--- config.mk ---
export PLATFORM = asap7
export DESIGN_NAME = exc_sequencer_flat
export DESIGN_NICKNAME = d
export VERILOG_FILES = /design/src/rtl/exc_sequencer_if.sv /design/src/rtl/exc_sequencer.sv /design/src/flat_wrapper.sv
export SDC_FILE = /design/constraint.sdc
export NUM_CORES = 1
export LEC_CHECK = 0
export BUFFER_PORTS_ARGS = -buffer_cell BUFx4_ASAP7_75t_R
export CAP_MARGIN = 25
export CELL_PAD_IN_SITES_DETAIL_PLACEMENT = 1
export CELL_PAD_IN_SITES_GLOBAL_PLACEMENT = 2
export CORE_MARGIN = 0.75
export CORE_UTILIZATION = 31
export CORNER = WC
export CTS_BUF_LIST = BUFx16f_ASAP7_75t_R
export CTS_CLUSTER_DIAMETER = 15
export DETAILED_ROUTE_END_ITERATION = 6
export GPL_ROUTABILITY_DRIVEN = 0
export PLACE_DENSITY_LB_ADDON = 0.1
export SYNTH_ARGS = -nofsm -noshare
export SYNTH_HDL_FRONTEND = slang
export SYNTH_SLANG_ARGS = --single-unit
--- constraint.sdc ---
# times in ps, capacitances in fF
create_clock -name clk -period 660 [get_ports clk]
set_input_delay 132 -clock clk [delete_from_list [all_inputs] [get_ports clk]]
set_output_delay 132 -clock clk [all_outputs]
set_load 1 [all_outputs]
--- src/rtl/exc_sequencer_if.sv ---
// Pipeline/CP0 side bundle for the exception sequencer.
interface exc_sequencer_if #(
  parameter int unsigned CNT_W = 16
);
  // M-stage status from the pipeline
  logic              m_valid;
  logic [31:0]       m_pc;
  logic              m_bd;
  logic              m_is_branch;
  logic              m_eret;
  logic              m_stall;
  // CP0 responses
  logic              cp0_req;
  logic [31:0]       cp0_epc;
  // CP0 drive
  logic [31:0]       cp0_vpc;
  logic              cp0_bd;
  logic              cp0_exlclr;
  // Pipeline control
  logic              flush_all;
  logic              flush_young;
  logic              redirect_valid;
  logic [31:0]       redirect_pc;
  logic [CNT_W-1:0]  trap_count;

  // Sequencer side
  modport slave (
    input  m_valid, m_pc, m_bd, m_is_branch, m_eret, m_stall,
    input  cp0_req, cp0_epc,
    output cp0_vpc, cp0_bd, cp0_exlclr,
    output flush_all, flush_young, redirect_valid, redirect_pc, trap_count
  );

  // Pipeline/CP0 side
  modport master (
    output m_valid, m_pc, m_bd, m_is_branch, m_eret, m_stall,
    output cp0_req, cp0_epc,
    input  cp0_vpc, cp0_bd, cp0_exlclr,
    input  flush_all, flush_young, redirect_valid, redirect_pc, trap_count
  );
endinterface

--- src/rtl/exc_sequencer.sv ---
// Exception entry / eret exit sequencer sitting between the M stage and CP0.
// Presents the victim PC to CP0, converts CP0 requests into flush+redirect,
// and masks CP0 for a few cycles after every redirect.
module exc_sequencer #(
  parameter logic [31:0] HANDLER_PC  = 32'h0000_4180,
  parameter int unsigned MASK_CYCLES = 1,
  parameter int unsigned CNT_W       = 16
) (
  input logic          clk,
  input logic          reset,
  exc_sequencer_if.slave bus
);

  localparam logic [3:0]       MASK_INIT = 4'(MASK_CYCLES);
  localparam logic [CNT_W-1:0] CNT_MAX   = {CNT_W{1'b1}};
  localparam logic [CNT_W-1:0] CNT_ONE   = CNT_W'(1);

  typedef enum logic {
    ST_RUN  = 1'b0,
    ST_MASK = 1'b1
  } state_e;

  state_e           state_q, state_d;
  logic [31:0]      next_pc_q, next_pc_d;
  logic             shadow_q, shadow_d;
  logic [3:0]       mask_cnt_q, mask_cnt_d;
  logic [CNT_W-1:0] trap_count_q, trap_count_d;

  logic [31:0]      cp0_vpc_c;
  logic             cp0_bd_c;
  logic             cp0_exlclr_c;
  logic             flush_all_c;
  logic             flush_young_c;
  logic             redirect_valid_c;
  logic [31:0]      redirect_pc_c;

  logic             eret_go;

  // State and bookkeeping registers
  always_ff @(posedge clk) begin
    if (reset) begin
      state_q      <= ST_MASK;
      next_pc_q    <= HANDLER_PC;
      shadow_q     <= 1'b0;
      mask_cnt_q   <= MASK_INIT;
      trap_count_q <= '0;
    end else begin
      state_q      <= state_d;
      next_pc_q    <= next_pc_d;
      shadow_q     <= shadow_d;
      mask_cnt_q   <= mask_cnt_d;
      trap_count_q <= trap_count_d;
    end
  end

  // Eret only fires when M can actually retire it
  assign eret_go = bus.m_valid & bus.m_eret & ~bus.m_stall;

  // Next-state, victim-PC select and redirect decisions
  always_comb begin
    state_d          = state_q;
    next_pc_d        = next_pc_q;
    shadow_d         = shadow_q;
    mask_cnt_d       = mask_cnt_q;
    trap_count_d     = trap_count_q;
    cp0_vpc_c        = 32'h0;
    cp0_bd_c         = 1'b0;
    cp0_exlclr_c     = 1'b0;
    flush_all_c      = 1'b0;
    flush_young_c    = 1'b0;
    redirect_valid_c = 1'b0;
    redirect_pc_c    = HANDLER_PC;

    if (state_q == ST_RUN) begin
      // Victim PC: real instruction, else the resume PC unless in a branch shadow
      if (bus.m_valid) begin
        cp0_vpc_c = bus.m_pc;
        cp0_bd_c  = bus.m_bd;
      end else if (!shadow_q) begin
        cp0_vpc_c = next_pc_q;
      end

      if (bus.cp0_req) begin
        // Exception entry outranks eret and stall
        flush_all_c      = 1'b1;
        redirect_valid_c = 1'b1;
        redirect_pc_c    = HANDLER_PC;
        state_d          = ST_MASK;
        mask_cnt_d       = MASK_INIT;
        next_pc_d        = HANDLER_PC;
        shadow_d         = 1'b0;
        trap_count_d     = (trap_count_q == CNT_MAX) ? trap_count_q
                                                     : trap_count_q + CNT_ONE;
      end else if (eret_go) begin
        // Eret keeps itself in M and returns to EPC
        cp0_exlclr_c     = 1'b1;
        flush_young_c    = 1'b1;
        redirect_valid_c = 1'b1;
        redirect_pc_c    = bus.cp0_epc;
        state_d          = ST_MASK;
        mask_cnt_d       = MASK_INIT;
        next_pc_d        = bus.cp0_epc;
        shadow_d         = 1'b0;
      end else if (bus.m_valid && !bus.m_stall) begin
        // Track the resume PC; a branch defers bubble interrupts to its delay slot
        next_pc_d = bus.m_pc + 32'd4;
        shadow_d  = bus.m_is_branch;
      end
    end else begin
      // Masked window: CP0 sees no instruction, requests are ignored
      mask_cnt_d = mask_cnt_q - 4'd1;
      if (mask_cnt_q <= 4'd1) begin
        state_d = ST_RUN;
      end
    end
  end

  assign bus.cp0_vpc        = cp0_vpc_c;
  assign bus.cp0_bd         = cp0_bd_c;
  assign bus.cp0_exlclr     = cp0_exlclr_c;
  assign bus.flush_all      = flush_all_c;
  assign bus.flush_young    = flush_young_c;
  assign bus.redirect_valid = redirect_valid_c;
  assign bus.redirect_pc    = redirect_pc_c;
  assign bus.trap_count     = trap_count_q;

endmodule

--- src/flat_wrapper.sv ---
// flat-port wrapper written by rule: the top's interface ports become plain ports
module exc_sequencer_flat 
#(
  parameter logic [31:0] HANDLER_PC  = 32'h0000_4180,
  parameter int unsigned MASK_CYCLES = 1,
  parameter int unsigned CNT_W       = 16
)
  (clk, reset, bus_m_valid, bus_m_pc, bus_m_bd, bus_m_is_branch, bus_m_eret, bus_m_stall, bus_cp0_req, bus_cp0_epc, bus_cp0_vpc, bus_cp0_bd, bus_cp0_exlclr, bus_flush_all, bus_flush_young, bus_redirect_valid, bus_redirect_pc, bus_trap_count);
  exc_sequencer_if #(.CNT_W(CNT_W)) bus_i ();
  input logic clk;
  input logic reset;
  input wire logic [$bits(bus_i.m_valid)-1:0] bus_m_valid;
  input wire logic [$bits(bus_i.m_pc)-1:0] bus_m_pc;
  input wire logic [$bits(bus_i.m_bd)-1:0] bus_m_bd;
  input wire logic [$bits(bus_i.m_is_branch)-1:0] bus_m_is_branch;
  input wire logic [$bits(bus_i.m_eret)-1:0] bus_m_eret;
  input wire logic [$bits(bus_i.m_stall)-1:0] bus_m_stall;
  input wire logic [$bits(bus_i.cp0_req)-1:0] bus_cp0_req;
  input wire logic [$bits(bus_i.cp0_epc)-1:0] bus_cp0_epc;
  output wire logic [$bits(bus_i.cp0_vpc)-1:0] bus_cp0_vpc;
  output wire logic [$bits(bus_i.cp0_bd)-1:0] bus_cp0_bd;
  output wire logic [$bits(bus_i.cp0_exlclr)-1:0] bus_cp0_exlclr;
  output wire logic [$bits(bus_i.flush_all)-1:0] bus_flush_all;
  output wire logic [$bits(bus_i.flush_young)-1:0] bus_flush_young;
  output wire logic [$bits(bus_i.redirect_valid)-1:0] bus_redirect_valid;
  output wire logic [$bits(bus_i.redirect_pc)-1:0] bus_redirect_pc;
  output wire logic [$bits(bus_i.trap_count)-1:0] bus_trap_count;
  assign bus_i.m_valid = bus_m_valid;
  assign bus_i.m_pc = bus_m_pc;
  assign bus_i.m_bd = bus_m_bd;
  assign bus_i.m_is_branch = bus_m_is_branch;
  assign bus_i.m_eret = bus_m_eret;
  assign bus_i.m_stall = bus_m_stall;
  assign bus_i.cp0_req = bus_cp0_req;
  assign bus_i.cp0_epc = bus_cp0_epc;
  assign bus_cp0_vpc = bus_i.cp0_vpc;
  assign bus_cp0_bd = bus_i.cp0_bd;
  assign bus_cp0_exlclr = bus_i.cp0_exlclr;
  assign bus_flush_all = bus_i.flush_all;
  assign bus_flush_young = bus_i.flush_young;
  assign bus_redirect_valid = bus_i.redirect_valid;
  assign bus_redirect_pc = bus_i.redirect_pc;
  assign bus_trap_count = bus_i.trap_count;
  exc_sequencer #(.HANDLER_PC(HANDLER_PC), .MASK_CYCLES(MASK_CYCLES), .CNT_W(CNT_W)) u_core (.clk(clk), .reset(reset), .bus(bus_i));
endmodule
* Word-level counts from Yosys, hierarchy flattened
Cells that the tools add are included.
W data, S select, Z words.
** Storage, ports and cells
- Logic and storage cells :: 47
- Output and inout port bits :: 85
- Bits in registers :: 54
** Operators by class
- Add/subtract/negate cells :: 3
- Reductions and logical operators :: 6
- Equal/unequal tests :: 1
- Magnitude comparators :: 1
- Bitwise logic cells :: 5
- Multiplexer cells :: 26
** Operators by type and width (number)
- $mux W32 :: 9
- $add A32 B3 Y32 const B :: 1
- $add A16 B1 Y16 const B :: 1
- $eq A16 B16 Y1 const B :: 1
- $mux W1 :: 14
- $mux W4 :: 3
- $reduce_bool A3 Y1 :: 2
- $le A4 B1 Y1 const B :: 1
- $sub A4 B1 Y4 const B :: 1
- $not A1 Y1 :: 3
- $reduce_and A3 Y1 :: 1
- $and A1 B1 Y1 :: 2
- $reduce_and A2 Y1 :: 1
- $logic_and A1 B1 Y1 :: 1
- $logic_not A1 Y1 :: 1

* Longest topological paths before layout
Gate-level depths: netlist (run 1).
- Word-level depth :: 5
- Gate-level depth with buffers :: 8
- Depth with buffers taken out :: 5

* Worst setup path after synthesis (run 1)
No wires, ideal clock.
- Path type :: input-to-output
- From :: input port bus_m_valid
- To :: output port bus_redirect_pc[0]
- Data required time :: 528.0 ps
- Arrival :: 392.2 ps
- Path buffers :: 3
- Stages :: 5
- Setup slack :: 135.8 ps
- Path through :: BUFx2 -> AND4x1 -> BUFx2 -> BUFx2 -> AND3x1
** Between the ends
- Longest elaborated chain between the ends :: 5
** RTL lines
- start, declared :: line flat_wrapper.sv:12 : input wire logic [$bits(bus_i.m_valid)-1:0] bus_m_valid;
- $and A1 B1 Y1 (2 in series) :: line exc_sequencer.sv:57 : assign eret_go = bus.m_valid & bus.m_eret & ~bus.m_stall;
- $mux W32 :: line exc_sequencer.sv:94 : end else if (eret_go) begin
- $mux W32 :: line exc_sequencer.sv:83 : if (bus.cp0_req) begin
- $mux W32 :: line exc_sequencer.sv:74 : if (state_q == ST_RUN) begin
- end, declared :: line flat_wrapper.sv:26 : output wire logic [$bits(bus_i.redirect_pc)-1:0] bus_redirect_pc;
No other way between the ends.

* Worst setup path in the final report (run 1)
- From :: input port bus_m_stall
- To :: output port bus_redirect_pc[18]
** Between the ends
- Longest elaborated chain between the ends :: 5
** RTL lines
- start, declared :: line flat_wrapper.sv:17 : input wire logic [$bits(bus_i.m_stall)-1:0] bus_m_stall;
- $not A1 Y1 :: line exc_sequencer.sv:57
- $and A1 B1 Y1 :: line exc_sequencer.sv:57
- $mux W32 :: line exc_sequencer.sv:94
- $mux W32 :: line exc_sequencer.sv:83
- $mux W32 :: line exc_sequencer.sv:74
No other way between the ends.

==> results.sh, run 1 <==
export IMPL_p_leak_uw=1.092
export IMPL_fin_crit_sh_pct=86.67
export IMPL_arrival_ps=440
export IMPL_finalHoldViolations=0
export IMPL_placedInstanceArea_um2=72.40
export IMPL_synth_nets=599
export IMPL_cts_made_buffers=5
export IMPL_diodes=0
export IMPL_crit_type="input pin to primary output"
export IMPL_vias_per_cell=7.462
export IMPL_dp_hpwl_um=1266
export IMPL_grt_max_degree=60
export IMPL_final_area_um2=74.31
export IMPL_drv_cap=0
export IMPL_fmax_mhz=1748
export IMPL_total_power_uw=260.0
export IMPL_grt_ovfl_total=0
export IMPL_path_common_cell="BUFx4"
export IMPL_rsz0062_at_grt="no"
export IMPL_hp_class="flop to flop"
export IMPL_max_stage_delay_ps=83
export IMPL_dieArea_um2=238.5
export IMPL_cts_tree="done"
export IMPL_cts_resized=0
export IMPL_power_density_nw_per_um2=3498
export IMPL_path_max_fanout=33
export IMPL_worst_pin_slew_ps=211.4
export IMPL_row_count=51
export IMPL_min_period_ps=572.0
export IMPL_fin_nets=670
export IMPL_mostFrequentLayoutCells="BUFx4 (156), INVx1 (62), DFFHQNx1 (53), AND3x1 (52), AO32x1 (34)"
export IMPL_grt_pass1_vias=5150
export IMPL_yosys_area_top_type_share_pct=26.12
export IMPL_io_pin_count=157
export IMPL_synthArstFlopShare_pct=0
export IMPL_syn_instance_count=527
export IMPL_critPathSlowestCell="BUFx3"
export IMPL_yosysUniqueCellTypes=33
export IMPL_crit_path_end_kind="primary output"
export IMPL_outcome="finished clean"
export IMPL_yosysTopAreaCell="DFFHQNx1"
export IMPL_wire_per_inst_um=2.515
export IMPL_die_h_um=15.45
export IMPL_ir_worst_vdd_mv=1.191
export IMPL_cts_setup_buffers=0
export IMPL_ys_seq_elements=54
export IMPL_hold_ws_ps=86.51
export IMPL_clk_latency_ps=59
export IMPL_cts_sinks=54
export IMPL_start_util_pct=31.43
export IMPL_cts_root_buf="BUFx16f"
export IMPL_synth_area_leaders="DFFHQNx1 (26%), BUFx2 (12%), AND3x1 (7.5%)"
export IMPL_slew_viol_final=0
export IMPL_finClkSkew_ps=3.151
export IMPL_vias=5231
export IMPL_final_common_cell="BUFx4"
export IMPL_worstPathRequired_ps=528
export IMPL_grt_pass1_wl_um=2705
export IMPL_cp_start_kind="input pin"
export IMPL_drt_iter0_drc=133
export IMPL_cts_buffer_depth=2
export IMPL_drc=0
export IMPL_core_um2=191.8
export IMPL_avgSynthCellArea_um2=0.1144
export IMPL_mappedNetlistArea_um2=60.29
export IMPL_path_clk_slew_ps=19
export IMPL_ys_seq_area_share_pct=26.12
export IMPL_cp_buffers_inverters=4
export IMPL_ctsHoldBuffers=0
export IMPL_drtPass1Iterations=4
export IMPL_synthFlopType="DFFHQNx1"
export IMPL_path_delay_family="buffers and inverters"
export IMPL_wirelength_um=1763
export IMPL_slew_headroom_pct=33.94
export IMPL_path_cells="BUFx4 > INVx1 > AND4x1 > BUFx3 > AND3x1 > BUFx4"
export IMPL_portBuffers=156
export IMPL_syn_to_final_growth_pct=23.27
export IMPL_drive_gt1_share_pct=44.41
export IMPL_utilization_pct=38.74
export IMPL_yosysWarnings=1
export IMPL_tns_ps=0
export IMPL_setup_viol=0
export IMPL_cts_htree_levels=2
export IMPL_dieWidth_um=15.45
export IMPL_ant_nets=0
export IMPL_grt_use_total_pct=8.854
-- metal layers --
metal	vias up	wire length (um)	track usage, %
M1	1989	-	-
M2	2831	751	20.40
M3	318	795	16.97
M4	93	151	3.338
M5	0	64	2.404
M6	0	0	0
M7	-	0	0
-- flip-flops by register name, summed over array words and instances, names as in the netlist --
name and cells:
u_core.next_pc_q 32, u_core.bus.trap_count 16, u_core.mask_cnt_q 4, u_core.shadow_q 1, u_core.state_q 1
-- final timing paths --
check / start / end / slack (ps) / cells after the start
worst max register to register: u_core.bus.trap_count[2]$_SDFFE_PP0P_ / u_core.bus.trap_count[3]$_SDFFE_PP0P_ / 123 / 6
worst min-delay path: u_core.next_pc_q[25]$_SDFFE_PP0P_ / u_core.next_pc_q[25]$_SDFFE_PP0P_ / 87 / 1
worst min register to register: u_core.next_pc_q[25]$_SDFFE_PP0P_ / u_core.next_pc_q[25]$_SDFFE_PP0P_ / 87 / 1
worst max-delay path: bus_m_stall / bus_redirect_pc[18] / 88 / 6
-- area by class of cell --
cell class | count | area, um2
multi-input cells | 307 | 34.06
repair buffers | 167 | 16.83
flip-flops and latches | 54 | 15.78
inverters | 63 | 2.770
clock inverters | 3 | 0.3062
fillers | 1210 | 117.5
well taps | 102 | 2.974
clock buffers | 5 | 1.604
-- metrics by stage --
stage,setup WS [ps],std cells
after detailed placement,89.20,693
after global routing,76.04,701
after CTS,87.49,701
after global placement,95.55,693
after floorplan,135.8,527
final,88.00,701
-- cell families after synthesis --
group	synth area share [%]
AOI/OAI and AO/OA	29.00
xor gates and xnor gates	6.433
buffers and inverters	17.39
DFF	26.12
and+or+nand+nor	21.06
-- synth_stat cells (all sizes together) (2+ instances only) --
| master | instances |
|---|---|
| AO32 | 34 |
| OR5 | 3 |
| NOR2 | 7 |
| XNOR2 | 12 |
| XOR2 | 12 |
| AND2 | 15 |
| OAI21 | 11 |
| OR2 | 6 |
| AND4 | 19 |
| OR3 | 5 |
| OR4 | 5 |
| INV | 63 |
| OA21 | 7 |
| OAI22 | 2 |
| AND5 | 7 |
| AO221 | 19 |
| AO21 | 26 |
| DFFHQN | 54 |
| OA211 | 32 |
| NOR3 | 3 |
| AOI21 | 12 |
| AOI22 | 3 |
| AND3 | 54 |
| BUF | 103 |
| NAND2 | 10 |
-- report_power, final --
group / total, uW / internal [uW] / switching, uW / leakage [uW]
Clock: 75.8 / 43.3 / 32.4 / 0.0407
Sequential: 97.0 / 91.6 / 5.27 / 0.147
Combinational: 87.2 / 45.7 / 40.5 / 0.904
No activity file was read; power rests on OpenSTA's default activity.
==> run 2: changes to the inputs <==
--- a/config.mk
+++ b/config.mk
@@ -17,6 +17,7 @@
 export DETAILED_ROUTE_END_ITERATION = 6
 export GPL_ROUTABILITY_DRIVEN = 0
 export PLACE_DENSITY_LB_ADDON = 0.1
+export REMOVE_ABC_BUFFERS = 1
 export SYNTH_ARGS = -nofsm -noshare
 export SYNTH_HDL_FRONTEND = slang
 export SYNTH_SLANG_ARGS = --single-unit
==> run 2 against run 1 <==
Effect of this change:
- clock skew increased by 1.2 ps
- cell count increased by 0.29%
- fmax decreased by 2.8%
- critical path depth unchanged
==> results.sh, run 2 (synthesis results as in run 1) <==
export IMPL_outcome="finished clean"
export IMPL_dp_hpwl_um=1295
export IMPL_cts_sinks=54
export IMPL_path_cells="BUFx4 > INVx1 > AND4x1 > BUFx2 > AND3x1 > BUFx4"
export IMPL_grt_pass1_vias=5217
export IMPL_setup_viol=0
export IMPL_hp_class="flop to flop"
export IMPL_vias=5226
export IMPL_dieArea_um2=238.5
export IMPL_finalHoldViolations=0
export IMPL_dieWidth_um=15.45
export IMPL_crit_type="input pin to primary output"
export IMPL_final_common_cell="BUFx4"
export IMPL_min_period_ps=588.6
export IMPL_core_um2=191.8
export IMPL_slew_headroom_pct=30.76
export IMPL_ant_nets=0
export IMPL_grt_pass1_wl_um=2724
export IMPL_path_max_fanout=9
export IMPL_cts_setup_buffers=0
export IMPL_largest_register="u_core.next_pc_q"
export IMPL_instances_no_fill=703
export IMPL_utilization_pct=38.90
export IMPL_worstPathRequired_ps=528
export IMPL_cts_buffer_depth=2
export IMPL_ctsHoldBuffers=0
export IMPL_slew_viol_final=0
export IMPL_diodes=0
export IMPL_largest_reg_flops=32
export IMPL_wire_per_inst_um=2.521
export IMPL_portBuffers=156
export IMPL_drt_iter0_drc=130
export IMPL_max_stage_delay_ps=108
export IMPL_cts_made_buffers=5
export IMPL_row_count=51
export IMPL_syn_to_final_growth_pct=23.80
export IMPL_vias_per_cell=7.434
export IMPL_fin_nets=672
export IMPL_cts_tree="done"
export IMPL_wirelength_um=1772
export IMPL_drc=0
export IMPL_total_power_uw=260.8
export IMPL_path_delay_family="buffers and inverters"
export IMPL_hold_ws_ps=86.21
export IMPL_drive_gt1_share_pct=44.59
export IMPL_fmax_mhz=1699
export IMPL_power_density_nw_per_um2=3494
export IMPL_cts_htree_levels=2
export IMPL_drtPass1Iterations=4
export IMPL_cts_resized=0
export IMPL_path_clk_slew_ps=21
export IMPL_cp_buffers_inverters=4
export IMPL_rsz0062_at_grt="no"
export IMPL_die_h_um=15.45
export IMPL_grt_ovfl_total=0
export IMPL_wl_m2_um=707
export IMPL_cp_start_kind="input pin"
export IMPL_p_leak_uw=1.104
export IMPL_path_common_cell="BUFx4"
export IMPL_io_pin_count=157
export IMPL_finClkSkew_ps=4.331
export IMPL_mostFrequentLayoutCells="BUFx4 (156), INVx1 (62), DFFHQNx1 (53), AND3x1 (52), AO32x1 (34)"
export IMPL_drv_cap=0
export IMPL_arrival_ps=457
export IMPL_wl_m4_um=152
export IMPL_crit_path_end_kind="primary output"
export IMPL_ir_worst_vdd_mv=1.300
export IMPL_fin_ws_ps=71.40
export IMPL_critPathSlowestCell="AND4x1"
export IMPL_place_inst=695
export IMPL_cts_root_buf="BUFx16f"
export IMPL_worst_pin_slew_ps=221.6
export IMPL_grt_max_degree=77
export IMPL_fin_crit_sh_pct=89.18
export IMPL_grt_use_total_pct=8.894
export IMPL_routed_wl_m3_um=832
export IMPL_start_util_pct=31.43
export IMPL_clk_latency_ps=59
export IMPL_post_place_ws_ps=75.25
run 2: changes by cell type in the layout (fill, tap and decap cells not counted), sizes merged:
cell,before,now
BUF,172,174
run 2: final timing paths:
path	startpoint	to	slack (ps)	cells after the start
worst min-delay path	u_core.bus.trap_count[3]$_SDFFE_PP0P_	u_core.bus.trap_count[3]$_SDFFE_PP0P_	86	1
worst max-delay path	bus_m_stall	bus_redirect_pc[17]	71	6
worst max register to register	u_core.bus.trap_count[2]$_SDFFE_PP0P_	u_core.bus.trap_count[6]$_SDFFE_PP0P_	124	6
worst min register to register	u_core.bus.trap_count[3]$_SDFFE_PP0P_	u_core.bus.trap_count[3]$_SDFFE_PP0P_	86	1
run 2: worst register-to-register path, delay by kind of cell (launching register included):
family / cells / stage delay (ps)
AND/OR/NAND/NOR: 2 / 210
buffers and inverters: 1 / 69
flip-flops: 1 / 100
AO/OA/AOI/OAI: 3 / 152
run 2: layout make-up:
class / count / area (um2)
clock buffers: 5 / 1.604
clock inverters: 3 / 0.3062
fillers: 1185 / 117.2
inverters: 63 / 2.770
multi-input cells: 307 / 34.06
flip-flops and latches: 54 / 15.78
well taps: 102 / 2.974
repair buffers: 169 / 17.15
run 2: metrics by stage:
step	instance area, um2	TNS (ps)
global route	74.64	0
detailed placement	72.73	0
global placement	72.73	0
finish	74.64	0
CTS	74.64	0
floorplan	52.56	-3371
run 2: routing by layer:
layer / track usage (%) / share of wire (%) / up-vias
M7: 0 / 0 / -
M6: 0 / 0 / 0
M5: 2.762 / 4.5 / 0
M4: 3.616 / 8.6 / 91
M3: 17.61 / 47 / 306
M2: 19.28 / 40 / 2835
M1: - / - / 1994
run 2: report_power, final:
part	switching, uW	internal [uW]
combinational	42.3	46.0
sequential	3.53	91.6
clock	32.9	43.4
total	78.7	181
